<file path="config.mk">
export PLATFORM = ihp-sg13g2
export DESIGN_NAME = branch_flag_unit_flat
export DESIGN_NICKNAME = d
export VERILOG_FILES = /design/src/rtl/branch_flag_unit_pkg.sv /design/src/rtl/branch_flag_unit_if.sv /design/src/rtl/branch_flag_unit_ccr_mask_decode.sv /design/src/rtl/branch_flag_unit.sv /design/src/flat_wrapper.sv
export SDC_FILE = /design/constraint.sdc
export NUM_CORES = 1
export LEC_CHECK = 0
export ABC_AREA = 1
export BUFFER_PORTS_ARGS = -buffer_cell sg13g2_buf_2
export CAP_MARGIN = 20
export CORE_MARGIN = 22
export CORE_UTILIZATION = 55
export DETAILED_ROUTE_END_ITERATION = 6
export PLACE_DENSITY = 0.86
export SLEW_MARGIN = 30
export SYNTH_ARGS = -nofsm -noshare
export SYNTH_HDL_FRONTEND = slang
export SYNTH_SLANG_ARGS = --single-unit
</file>
<file path="constraint.sdc">
create_clock -name clk -period 3.3 [get_ports clk]
set_clock_uncertainty 0.15 [all_clocks]
set_input_delay 0.99 -clock clk [delete_from_list [all_inputs] [get_ports clk]]
set_output_delay 0.99 -clock clk [all_outputs]
set_load 0.01 [all_outputs]
</file>
<file path="src/rtl/branch_flag_unit_pkg.sv">
// Shared definitions for the branch/flag stage: opcode numbers, CCR bit positions
// and the stage FSM state type.
package branch_flag_unit_pkg;

  localparam int unsigned OP_NOP  = 0;
  localparam int unsigned OP_SETC = 1;
  localparam int unsigned OP_CLRC = 2;
  localparam int unsigned OP_NOT  = 3;
  localparam int unsigned OP_INC  = 4;
  localparam int unsigned OP_DEC  = 5;
  localparam int unsigned OP_ADD  = 9;
  localparam int unsigned OP_SUB  = 10;
  localparam int unsigned OP_AND  = 11;
  localparam int unsigned OP_OR   = 12;
  localparam int unsigned OP_SHL  = 13;
  localparam int unsigned OP_SHR  = 14;
  localparam int unsigned OP_JZ   = 20;
  localparam int unsigned OP_JN   = 21;
  localparam int unsigned OP_JC   = 22;
  localparam int unsigned OP_JMP  = 23;
  localparam int unsigned OP_RETI = 26;

  localparam int FLAG_C = 0;
  localparam int FLAG_Z = 1;
  localparam int FLAG_N = 2;
  localparam int FLAG_V = 3;

  typedef enum logic [0:0] {
    ST_RUN   = 1'b0,
    ST_FLUSH = 1'b1
  } state_t;

endpackage

</file>
<file path="src/rtl/branch_flag_unit_if.sv">
// Bus between the ALU output register and the branch/flag stage, plus the
// stage's redirect/flush/interrupt outputs and FSM state for observation.
import branch_flag_unit_pkg::*;

// op_valid has no ready partner: the stage accepts every valid op in the cycle it
// is presented unless stall_in is high; outputs are registered one cycle later.
interface branch_flag_unit_if #(
  parameter int DATA_W = 16,
  parameter int OP_W   = 5
);
  logic              stall_in;
  logic              op_valid;
  logic [OP_W-1:0]   op_in;
  logic [3:0]        flags_in;
  logic [DATA_W-1:0] target_in;
  logic              int_req;
  logic [3:0]        ccr;
  logic              take_branch;
  logic [DATA_W-1:0] branch_target;
  logic              flush;
  logic              int_ack;
  state_t            state_dbg;

  modport master (
    output stall_in, op_valid, op_in, flags_in, target_in, int_req,
    input  ccr, take_branch, branch_target, flush, int_ack, state_dbg
  );

  modport slave (
    input  stall_in, op_valid, op_in, flags_in, target_in, int_req,
    output ccr, take_branch, branch_target, flush, int_ack, state_dbg
  );
endinterface

</file>
<file path="src/rtl/branch_flag_unit_ccr_mask_decode.sv">
// Opcode -> set of CCR bits the op is allowed to update. Pure combinational so the
// decode stage can reuse it for flag-hazard detection.
import branch_flag_unit_pkg::*;

module ccr_mask_decode #(
  parameter int OP_W = 5
) (
  input  logic [OP_W-1:0] op,
  output logic [3:0]      mask
);
  always_comb begin
    mask = 4'b0000;
    case (op)
      OP_W'(OP_SETC), OP_W'(OP_CLRC), OP_W'(OP_SHL), OP_W'(OP_SHR): begin
        mask[FLAG_C] = 1'b1;
      end
      OP_W'(OP_NOT), OP_W'(OP_INC), OP_W'(OP_DEC), OP_W'(OP_AND), OP_W'(OP_OR): begin
        mask[FLAG_Z] = 1'b1;
        mask[FLAG_N] = 1'b1;
      end
      OP_W'(OP_ADD): mask = 4'b1111;
      OP_W'(OP_SUB): begin
        mask[FLAG_Z] = 1'b1;
        mask[FLAG_N] = 1'b1;
        mask[FLAG_V] = 1'b1;
      end
      default: mask = 4'b0000;
    endcase
  end
endmodule

</file>
<file path="src/rtl/branch_flag_unit.sv">
// Post-ALU stage: owns the CCR, resolves jumps against it, flushes wrong-path
// stages after a taken branch, and saves/restores CCR around interrupts.
import branch_flag_unit_pkg::*;

module branch_flag_unit #(
  parameter int DATA_W       = 16,
  parameter int OP_W         = 5,
  parameter int FLUSH_CYCLES = 2
) (
  input logic             clk,
  input logic             reset,
  branch_flag_unit_if.slave bus
);
  localparam int CNT_W = $clog2(FLUSH_CYCLES + 1);

  state_t            state_q, state_d;
  logic [CNT_W-1:0]  cnt_q, cnt_d;
  logic [3:0]        ccr_q, ccr_d, shadow_q, shadow_d, mask, test_bit;
  logic              shadow_valid_q, shadow_valid_d;
  logic              take_q, take_d, ack_q, ack_d, flush_q, flush_d;
  logic [DATA_W-1:0] tgt_q, tgt_d;
  logic              live, is_jump, cond_ok, taken, is_reti, accept;

  ccr_mask_decode #(.OP_W(OP_W)) u_mask (.op(bus.op_in), .mask(mask));

  // Ops arriving during FLUSH are wrong-path and have no effect.
  assign live    = bus.op_valid && (state_q == ST_RUN) && !bus.stall_in;
  assign is_reti = live && (bus.op_in == OP_W'(OP_RETI));

  always_comb begin
    test_bit = 4'b0000;
    is_jump  = 1'b0;
    case (bus.op_in)
      OP_W'(OP_JZ):  begin is_jump = 1'b1; test_bit[FLAG_Z] = 1'b1; end
      OP_W'(OP_JN):  begin is_jump = 1'b1; test_bit[FLAG_N] = 1'b1; end
      OP_W'(OP_JC):  begin is_jump = 1'b1; test_bit[FLAG_C] = 1'b1; end
      OP_W'(OP_JMP): is_jump = 1'b1;
      default:       is_jump = 1'b0;
    endcase
    cond_ok = (test_bit == 4'b0000) || ((ccr_q & test_bit) != 4'b0000);
  end

  assign taken  = live && is_jump && cond_ok;
  assign accept = (state_q == ST_RUN) && !bus.stall_in && !taken && !shadow_valid_q
                  && bus.int_req && !is_reti;

  // FSM state register
  always_ff @(posedge clk) begin
    if (reset) begin
      state_q <= ST_RUN;
      cnt_q   <= '0;
    end else if (!bus.stall_in) begin
      state_q <= state_d;
      cnt_q   <= cnt_d;
    end
  end

  // FSM next state
  always_comb begin
    state_d = state_q;
    cnt_d   = cnt_q;
    case (state_q)
      ST_RUN: begin
        if (taken) begin
          state_d = ST_FLUSH;
          cnt_d   = CNT_W'(FLUSH_CYCLES);
        end
      end
      ST_FLUSH: begin
        if (cnt_q != '0) cnt_d = cnt_q - CNT_W'(1);
        if (cnt_q <= CNT_W'(1)) state_d = ST_RUN;
      end
      default: state_d = ST_RUN;
    endcase
  end

  // Registered-output next values
  always_comb begin
    ccr_d          = ccr_q;
    shadow_d       = shadow_q;
    shadow_valid_d = shadow_valid_q;
    tgt_d          = tgt_q;
    take_d         = 1'b0;
    ack_d          = 1'b0;
    flush_d        = (state_d == ST_FLUSH);
    if (live) begin
      ccr_d = (ccr_q & ~mask) | (bus.flags_in & mask);
      if (taken) begin
        ccr_d  = ccr_d & ~test_bit;
        take_d = 1'b1;
        tgt_d  = bus.target_in;
      end
      if (is_reti && shadow_valid_q) begin
        ccr_d          = shadow_q;
        shadow_valid_d = 1'b0;
      end
    end
    // The saved copy includes this cycle's merge, so an op retiring alongside the ack is kept.
    if (accept) begin
      ack_d          = 1'b1;
      shadow_d       = ccr_d;
      shadow_valid_d = 1'b1;
    end
  end

  always_ff @(posedge clk) begin
    if (reset) begin
      ccr_q          <= 4'b0000;
      shadow_q       <= 4'b0000;
      shadow_valid_q <= 1'b0;
      tgt_q          <= '0;
      take_q         <= 1'b0;
      ack_q          <= 1'b0;
      flush_q        <= 1'b0;
    end else if (bus.stall_in) begin
      take_q <= 1'b0;
      ack_q  <= 1'b0;
    end else begin
      ccr_q          <= ccr_d;
      shadow_q       <= shadow_d;
      shadow_valid_q <= shadow_valid_d;
      tgt_q          <= tgt_d;
      take_q         <= take_d;
      ack_q          <= ack_d;
      flush_q        <= flush_d;
    end
  end

  assign bus.ccr           = ccr_q;
  assign bus.take_branch   = take_q;
  assign bus.branch_target = tgt_q;
  assign bus.flush         = flush_q;
  assign bus.int_ack       = ack_q;
  assign bus.state_dbg     = state_q;
endmodule
</file>
<file path="src/flat_wrapper.sv">
// flat-port wrapper written by rule: the top's interface ports become plain ports
module branch_flag_unit_flat 
#(
  parameter int DATA_W       = 16,
  parameter int OP_W         = 5,
  parameter int FLUSH_CYCLES = 2
)
  (clk, reset, bus_stall_in, bus_op_valid, bus_op_in, bus_flags_in, bus_target_in, bus_int_req, bus_ccr, bus_take_branch, bus_branch_target, bus_flush, bus_int_ack, bus_state_dbg);
  branch_flag_unit_if #(.DATA_W(DATA_W), .OP_W(OP_W)) bus_i ();
  input logic clk;
  input logic reset;
  input wire logic [$bits(bus_i.stall_in)-1:0] bus_stall_in;
  input wire logic [$bits(bus_i.op_valid)-1:0] bus_op_valid;
  input wire logic [$bits(bus_i.op_in)-1:0] bus_op_in;
  input wire logic [$bits(bus_i.flags_in)-1:0] bus_flags_in;
  input wire logic [$bits(bus_i.target_in)-1:0] bus_target_in;
  input wire logic [$bits(bus_i.int_req)-1:0] bus_int_req;
  output wire logic [$bits(bus_i.ccr)-1:0] bus_ccr;
  output wire logic [$bits(bus_i.take_branch)-1:0] bus_take_branch;
  output wire logic [$bits(bus_i.branch_target)-1:0] bus_branch_target;
  output wire logic [$bits(bus_i.flush)-1:0] bus_flush;
  output wire logic [$bits(bus_i.int_ack)-1:0] bus_int_ack;
  output wire logic [$bits(bus_i.state_dbg)-1:0] bus_state_dbg;
  assign bus_i.stall_in = bus_stall_in;
  assign bus_i.op_valid = bus_op_valid;
  assign bus_i.op_in = bus_op_in;
  assign bus_i.flags_in = bus_flags_in;
  assign bus_i.target_in = bus_target_in;
  assign bus_i.int_req = bus_int_req;
  assign bus_ccr = bus_i.ccr;
  assign bus_take_branch = bus_i.take_branch;
  assign bus_branch_target = bus_i.branch_target;
  assign bus_flush = bus_i.flush;
  assign bus_int_ack = bus_i.int_ack;
  assign bus_state_dbg = bus_i.state_dbg;
  branch_flag_unit #(.DATA_W(DATA_W), .OP_W(OP_W), .FLUSH_CYCLES(FLUSH_CYCLES)) u_core (.clk(clk), .reset(reset), .bus(bus_i));
endmodule
</file>
==> results of run 1 <==
## placed cells by master (no fill, tap or decap), drive strengths merged
master / count
nand3b: 1
nand4: 2
nor3: 6
inv: 34
a21oi: 28
o21ai: 26
nand2b: 5
buf: 70
nand3: 15
nor2: 14
dfrbpq: 30
nor2b: 3
nand2: 21
tiehi: 30
xnor2: 1
## path summary, 6_finish.rpt
check	slack, ns	to	depth (start not counted)
hold / removal	0.14	u_core.bus.branch_target[4]	2
setup reg to reg	1.45	u_core.bus.branch_target[9]	9
hold reg to reg	0.14	u_core.bus.branch_target[4]	2
setup / recovery	0.86	u_core.bus.branch_target[9]	10
## worst max-delay path, delay by kind of cell
kind | cells | cell delay, ns
and+or+nand+nor | 3 | 0.62
buffers and inverters | 5 | 0.59
AOI/OAI and AO/OA | 2 | 0.19
## power groups by stage
stage | Combinational [mW] | Clock (mW) | Sequential [mW]
2_1_floorplan | 0.0280 | 0 | 0.509
3_3_place_gp | 0.0484 | 0 | 0.509
3_5_place_dp | 0.0501 | 0 | 0.509
4_1_cts | 0.0503 | 0.188 | 0.503
5_1_grt | 0.0573 | 0.204 | 0.504
6_report | 0.0513 | 0.184 | 0.504
## cells by family after synthesis
family / Yosys count
xor gates and xnor gates: 1
buffers and inverters: 41
DFF: 30
other: 1
and+or+nand+nor: 67
AOI/OAI and AO/OA: 54
## sequential cells by signal (all words and copies together) (netlist names)
name / cells
u_core.bus.ccr: 4
u_core.bus.int_ack: 1
u_core.shadow_valid_q: 1
u_core.bus.branch_target: 16
u_core.bus.flush: 1
u_core.cnt_q: 2
u_core.bus.take_branch: 1
u_core.shadow_q: 4
## layout make-up
| type | count | area [sq um] |
|---|---|---|
| Fill cell | 250 | 1207 |
| Sequential cell | 30 | 1470 |
| Clock buffer | 9 | 130.6 |
| Timing Repair Buffer | 61 | 538.9 |
| Clock inverter | 2 | 10.89 |
| Tie cell | 30 | 217.7 |
| Inverter | 32 | 179.6 |
| Multi-Input combinational cell | 122 | 1080 |
## layer usage
layer	GRT usage	part of all wire	vias up
Metal5	0	0	-
Metal4	0.001050	0.0092	0
Metal3	0.09389	0.41	10
Metal2	0.1688	0.58	610
Metal1	-	-	806
## through the flow
| stage | util | hold WS (ns) | instance area, sq um | instances | worst slack, ns |
|---|---|---|---|---|---|
| after floorplan | - | 0.1407 | 3025 | 223 | 1.314 |
| after global placement | 0.7211 | 0.1263 | 3485 | 275 | 0.7679 |
| after detailed placement | 0.7211 | 0.1318 | 3485 | 275 | 0.6601 |
| after CTS | 0.7504 | 0.1420 | 3627 | 286 | 0.8918 |
| after global routing | 0.7504 | 0.1592 | 3627 | 286 | 0.7664 |
| final | 0.7504 | 0.1386 | 3627 | 286 | 0.8587 |
==> results_dict.tcl, run 1 <==
set metrics [dict create \
    grt_max_degree 9 \
    cts_setup_buffers 0 \
    wl_metal2_microns 3377 \
    drive_gt1_frac 0.2448 \
    hold_viol 0 \
    nNetsFinal 316 \
    fin_crit_sh 0.7398 \
    syn_area_sq_mm 0.002814 \
    diodes 0 \
    p_comb_frac 0.069 \
    tritoncts.num_buffers 9 \
    yosys-top-cells-count "dfrbpq_1 (30), inv_1 (29), a21oi_1 (27)" \
    power_mw 0.7384 \
    maxCapViolCount 0 \
    place_congestion 0.5384 \
    slew_viol_final 0 \
    yosysSeqAreaShare 0.5222 \
    gr-usage-all-layers 0.06349 \
    p_per_area_mw_per_mm2 203.6 \
    cts_tree "done" \
    yosys_warnings 1 \
    crit_path_cell_trace "buf_2, inv_1, nand3_1, nor3_2, nand2_2, buf_1, buf_1, buf_1, o21ai_1, a21oi_1" \
    drtIter0Drc 27 \
    finalWirelength_microns 5839 \
    wl_per_cell_microns 20.42 \
    tightest_slew_ns 0.3961 \
    syn2layout_area_growth_pct 28.88 \
    setup_viol 0 \
    startpoint "bus_stall_in" \
    insertion_delay_ns 0.21 \
    max_freq_mhz 409.6 \
    grt_pass1_wl_microns 9410 \
    synth_comb_area_leader "simple AND/OR/NAND/NOR gates" \
    crit_required_ns 3.24 \
    cp-end-kind "register" \
    synth.area.top_cells "dfrbpq_1 (52%), a21oi_1 (8.7%), o21ai_1 (8.4%)" \
    dr_wl_metal3_microns 2407 \
    cts_hold_buf 0 \
    die_h_microns 115.5 \
    rows 18 \
    peakVddDrop_v 0.002225 \
    drc 0 \
    vias 1426 \
    crit_top_cell "buf_1" \
    antenna_found_initial 0 \
    core_sq_mm 0.004834 \
    grt.overflow.total 0 \
    worstSetupPathType "input port to register" \
    yosysUniqueCellTypes 22 \
    synth-simple-area-share 0.2025 \
    synthMuxAreaShare 0 \
    fin_tns_setup_ns 0 \
    yosysMostFrequentCell "dfrbpq_1" \
    crit_slowest_cell "nand3_1" \
    drtAntennaViolNets 0 \
    clock_sinks 30 \
    swShare 0.1564 \
    period_minus_slack_ns 2.441 \
    r2r_start "u_core.bus.flush" \
    syn-mean-instance-area_sq_um 14.51 \
    clk_pin_slew_worst_paths_ns 0.04 \
    cts.htree.levels 3 \
    hold_start "u_core.bus.branch_target[4]" \
    synth-xor-area-share 0.005158 \
    initial_utilization 0.5822 \
    hold_path.class "register to register" \
    grt_pass1_vias 1520 \
    p_int_mw 0.6228 \
    cts.repair.resized 0 \
    viasPerCell 4.986 \
    synth_top_area_share 0.5222 \
    clockPowerShare 0.249 \
    hpwl_microns 4863 \
    dieWidth_microns 115.5 \
    wl_metal4_microns 54 \
    taps 0 \
    pin_count 54 \
    startpoint_type "input port" \
    portBuffers 53 \
    maxSlewHeadroom 0.8420 \
    cp_max_fo 8 \
    clockRootBuffer "buf_4" \
    ys_ff_latch 30 \
    cpPeakStageDelay_ns 0.28 \
    clockBufferDepth 2 \
    yosysTopAreaCell "dfrbpq_1" \
    p_seq_frac 0.682 \
    synth_cells 194 \
    synth_compound_area_frac 0.1760 \
    die_area_sq_mm 0.01335 \
    rsz0062_at_grt "no" \
    arrival_ns 2.38 \
    synth_ff_type "dfrbpq_1" \
    p_leak_nw 89.74 \
    drv_fanout 0 \
    dr.pass1.iters 4 \
    status "finished clean" \
    p_switching_mw 0.1155 \
]
Note: power is estimated with default switching activity, not from simulation.
==> run 2: changes to the inputs <==
ABC_AREA = 0   (was 1)
CORE_ASPECT_RATIO = 1.5   (was unset)
CORE_UTILIZATION = 46   (was 55)
PLACE_DENSITY = 0.77   (was 0.86)
clock period = 2.1 ns   (was 3.3 ns; I/O delays follow)
==> results_dict.tcl, run 2 <==
set metrics [dict create \
    status "finished clean" \
    portBuffers 53 \
    wl_metal2_microns 3341 \
    drc 0 \
    place_inst 260 \
    worstSetupPathType "input port to register" \
    yosysSeqAreaShare 0.5301 \
    clock_sinks 30 \
    fin_crit_sh 0.8201 \
    placed_area_sq_mm 0.003484 \
    grt_pass1_vias 1505 \
    dr_wl_metal3_microns 2333 \
    syn2layout_area_growth_pct 30.76 \
    crit_slowest_cell "nor3_2" \
    cpPeakStageDelay_ns 0.23 \
    crit_path_cell_trace "buf_2, nor2b_1, nand4_1, nor3_2, buf_1, nand2_1, a21oi_1" \
    cts.htree.levels 3 \
    cts.repair.resized 0 \
    nNetsFinal 301 \
    fillCellCount 333 \
    fin_tns_setup_ns 0 \
    multiInputGateArea_sq_mm 0.001208 \
    clk_pin_slew_worst_paths_ns 0.04 \
    drtAntennaViolNets 0 \
    tritoncts.num_buffers 9 \
    clockRootBuffer "buf_4" \
    peakVddDrop_v 0.006202 \
    startpoint_type "input port" \
    drive_gt1_frac 0.2399 \
    layout_commonest_cell "buf_2" \
    insertion_delay_ns 0.22 \
    grt_max_degree 9 \
    finalWirelength_microns 5855 \
    cts_tree "done" \
    yosysUniqueCellTypes 28 \
    cts_setup_buffers 0 \
    period_minus_slack_ns 1.722 \
    antenna_found_initial 0 \
    yosys_warnings 1 \
    dr.pass1.iters 4 \
    max_freq_mhz 580.6 \
    hpwl_microns 4797 \
    yosysMostFrequentCell "nand2_1" \
    initial_utilization 0.4860 \
    p_leak_nw 140.3 \
    ys_ff_latch 30 \
    place_ws_ns 0.1745 \
    wl_per_cell_microns 21.61 \
    viasPerCell 5.380 \
    syn-mean-instance-area_sq_um 15.84 \
    tightest_slew_ns 0.2872 \
    drv_fanout 0 \
    synth_cells 175 \
    maxSlewHeadroom 0.8855 \
    drtIter0Drc 102 \
    hold_path.class "register to register" \
    slew_viol_final 0 \
    rows 24 \
    pin_count 54 \
    yosys-top-cells-count "nand2_1 (39), a21oi_1 (30), dfrbpq_1 (30)" \
    synth.area.top_cells "dfrbpq_1 (53%), nand2_1 (10%), a21oi_1 (9.8%)" \
    design_area_sq_mm 0.003625 \
    mostFrequentLayoutCells "buf_2 (53), nand2_1 (39), a21oi_1 (30), dfrbpq_1 (30), tiehi (30)" \
    rsz0062_at_grt "no" \
    clockBufferDepth 2 \
    maxCapViolCount 0 \
    arrival_ns 1.66 \
    p_per_area_mw_per_mm2 317.3 \
    crit_required_ns 2.04 \
    gr-usage-all-layers 0.05814 \
    grt_pass1_wl_microns 9036 \
    final_cells 271 \
    dieWidth_microns 107.4 \
    cts_hold_buf 0 \
    synth_ff_type "dfrbpq_1" \
    grt.overflow.total 0 \
    cp-end-kind "register" \
    rrSetupSlack_ns 0.66 \
    seq_area_sq_mm 0.001470 \
    die_h_microns 139.1 \
    taps 0 \
    utilization 0.6355 \
    fin_ws_ns 0.3777 \
    vias 1458 \
    core_sq_mm 0.005704 \
    cp_max_fo 8 \
    yosysTopAreaCell "dfrbpq_1" \
    hold_viol 0 \
    synth_top_area_share 0.5301 \
    place_congestion 0.5137 \
    syn_area_sq_mm 0.002772 \
    diodes 0 \
    wl_metal4_microns 180 \
    largest_reg_flops 16 \
    die_area_sq_mm 0.01494 \
    setup_viol 0 \
]
run 2: changes by cell type after synthesis, moves of 4 or more:
cell	before	now
inv_1	29	5
nand2_1	20	39
nand3_1	15	5
nor4_1	0	4
o21ai_1	26	9
run 2: per-layer routing:
| layer | vias up | part of all wire | global-route usage |
|---|---|---|---|
| Metal5 | - | 0 | 0 |
| Metal1 | 788 | - | - |
| Metal3 | 30 | 0.40 | 0.08092 |
| Metal4 | 0 | 0.031 | 0.0009625 |
| Metal2 | 640 | 0.57 | 0.1591 |
run 2: cell type report:
class / instances / area share
Tie cell: 30 / 0.06006
Timing Repair Buffer: 64 / 0.1547
Multi-Input combinational cell: 131 / 0.3333
Clock inverter: 2 / 0.003003
Inverter: 5 / 0.007508
Sequential cell: 30 / 0.4054
Clock buffer: 9 / 0.03604
run 2: critical path: cells and delay by family:
family,cells,cell delay [ns]
buffers and inverters,2,0.29
AOI/OAI and AO/OA,1,0.08
and+or+nand+nor,4,0.66
run 2: where the power goes:
group	internal [mW]	switching, mW
clock network	0.159	0.132
logic	0.0316	0.0410
registers	0.783	0.00357
total	0.973	0.177
run 2: metrics by stage:
stage,total power [mW],hold slack [ns]
finish,1.150,0.1463
CTS,1.158,0.1486
detailed placement,0.8663,0.1383
floorplan,0.8310,0.1240
global placement,0.8660,0.1339
global route,1.188,0.1637
run 2: worst paths after layout:
kind                           start                           to  depth (start not counted)
setup reg to reg    u_core.bus.flush  u_core.bus.branch_target[2]                          6
hold reg to reg   u_core.shadow_q[2]           u_core.shadow_q[2]                          2
setup / recovery        bus_op_in[2]  u_core.bus.branch_target[2]                          7
hold / removal    u_core.shadow_q[2]           u_core.shadow_q[2]                          2
run 2: cells by family (layout without fill, tap and decap cells):
family                 count (synthesis)  after routing  share of synthesized area
AND/OR/NAND/NOR                       86             86                     0.2755
multiplexers                           2              2                    0.01309
flip-flops                            30             30                     0.5301
XOR/XNOR                               1              1                   0.005236
AO/OA/AOI/OAI                         42             42                     0.1420
other                                  1             30                   0.002618
buffers and inverters                 13             80                    0.03141
==> run 3: changes to the inputs <==
CORE_ASPECT_RATIO = unset   (was 1.5)
CORE_UTILIZATION = 51   (was 46)
PLACE_DENSITY = 0.81   (was 0.77)
clock period = 1.6 ns   (was 2.1 ns; I/O delays follow)
==> results_dict.tcl, run 3 (synthesis gave the netlist of run 2 again) <==
set metrics [dict create \
    wl_metal2_microns 3262 \
    worstHoldEndpoint "u_core.bus.branch_target[3]" \
    hold_viol 0 \
    insertion_delay_ns 0.21 \
    r2r_start "u_core.bus.flush" \
    drc 0 \
    finalWirelength_microns 5984 \
    die_area_sq_mm 0.01386 \
    pin_count 54 \
    fin_tns_setup_ns 0 \
    rows 19 \
    grt.overflow.total 0 \
    rsz0062_at_grt "no" \
    setup_viol 0 \
    mostFrequentLayoutCells "buf_2 (57), nand2_1 (39), a21oi_1 (30), dfrbpq_1 (30), tiehi (30)" \
    startpoint_type "input port" \
    fin_ws_ns 0.08072 \
    gr-usage-all-layers 0.06219 \
    placed_area_sq_mm 0.003701 \
    wl_per_cell_microns 20.15 \
    worstSetupPathType "input port to register" \
    nNetsFinal 327 \
    fin_crit_sh 0.9495 \
    grt_max_degree 9 \
    largest_reg_flops 16 \
    design_area_sq_mm 0.003850 \
    slew_viol_final 0 \
    core_sq_mm 0.005274 \
    drv_fanout 0 \
    place_congestion 0.5295 \
    hpwl_microns 4998 \
    cts_setup_buffers 0 \
    die_h_microns 117.7 \
    cp-end-kind "register" \
    clockRootBuffer "buf_4" \
    cp_max_fo 8 \
    vias 1535 \
    rrSetupSlack_ns 0.22 \
    reg2reg_depth 7 \
    layout_commonest_cell "buf_2" \
    viasPerCell 5.168 \
    cts.repair.resized 0 \
    place_inst 285 \
    max_freq_mhz 658.2 \
    dr.pass1.iters 4 \
    cpPeakStageDelay_ns 0.25 \
    place_ws_ns -0.1086 \
    utilization 0.7300 \
    diodes 0 \
    clk_pin_slew_worst_paths_ns 0.03 \
    initial_utilization 0.5256 \
    syn2layout_area_growth_pct 38.87 \
    hold_path.class "register to register" \
    drive_gt1_frac 0.2458 \
    reg2reg_to "u_core.bus.branch_target[14]" \
    dieWidth_microns 117.7 \
    cts_tree "done" \
    maxSlewHeadroom 0.9269 \
    status "finished clean" \
    dr_wl_metal3_microns 2597 \
    crit_path_cell_trace "buf_2, nor2b_1, nand4_1, buf_1, or3_1, buf_4, nand2_1, a21oi_1" \
    cts_hold_buf 0 \
    portBuffers 53 \
    arrival_ns 1.46 \
    cts.htree.levels 3 \
    crit_slowest_cell "or3_1" \
    maxCapViolCount 0 \
    taps 0 \
    power_mw 1.513 \
    clockBufferDepth 2 \
    final_cells 297 \
    p_leak_nw 107.5 \
    peakVddDrop_v 0.004204 \
    wl_metal4_microns 124 \
    drtIter0Drc 90 \
    drtAntennaViolNets 0 \
    grt_pass1_wl_microns 9396 \
    crit_required_ns 1.54 \
    tightest_slew_ns 0.1833 \
    whs_path_depth 2 \
    tritoncts.num_buffers 9 \
    clock_sinks 30 \
    antenna_found_initial 0 \
    hold_slack_ns 0.1440 \
    period_minus_slack_ns 1.519 \
    hold_start "u_core.bus.branch_target[3]" \
    grt_pass1_vias 1526 \
    p_per_area_mw_per_mm2 393.0 \
]
[run 3: cell count changes in the layout (fill, tap and decap cells not counted), sizes merged]
| cell | change |
|---|---|
| buf | +26 |
[run 3: cell type report]
| type | instances | area (sq um) |
|---|---|---|
| flip-flops and latches | 30 | 1470 |
| fillers | 265 | 1424 |
| multi-input cells | 131 | 1208 |
| repair buffers | 90 | 785.6 |
| tie cells | 30 | 217.7 |
| clock buffers | 9 | 130.6 |
| inverters | 5 | 27.22 |
| clock inverters | 2 | 10.89 |
[run 3: where the power goes]
group / total, mW / switching, mW / internal (mW)
combinational: 0.108 / 0.0578 / 0.0501
sequential: 1.03 / 0.00494 / 1.03
clock: 0.373 / 0.164 / 0.209
[run 3: how the worst max path moves through the flow]
stage,startpoint,endpoint,slack (ns),cells past startpoint
2_1_floorplan,bus_stall_in,u_core.shadow_q[3],-0.0006,6
3_3_place_gp,bus_op_in[2],u_core.shadow_q[0],-0.06,8
3_5_place_dp,bus_op_in[2],u_core.shadow_q[0],-0.11,8
4_1_cts,bus_op_in[2],u_core.shadow_q[0],0.12,8
5_1_grt,bus_op_in[2],u_core.shadow_q[0],0.002,8
6_report,bus_op_in[2],u_core.bus.branch_target[14],0.08,8
[run 3: layer usage]
metal,share of wire,global-route usage,up-vias
Metal1,-,-,845
Metal4,0.021,0,0
Metal3,0.43,0.09344,31
Metal5,0,0,-
Metal2,0.55,0.1645,659
[run 3: worst max-delay path: cells and delay by family]
family	cells	cell delay, ns
AND/OR/NAND/NOR	4	0.60
AO/OA/AOI/OAI	1	0.06
buffers and inverters	3	0.31
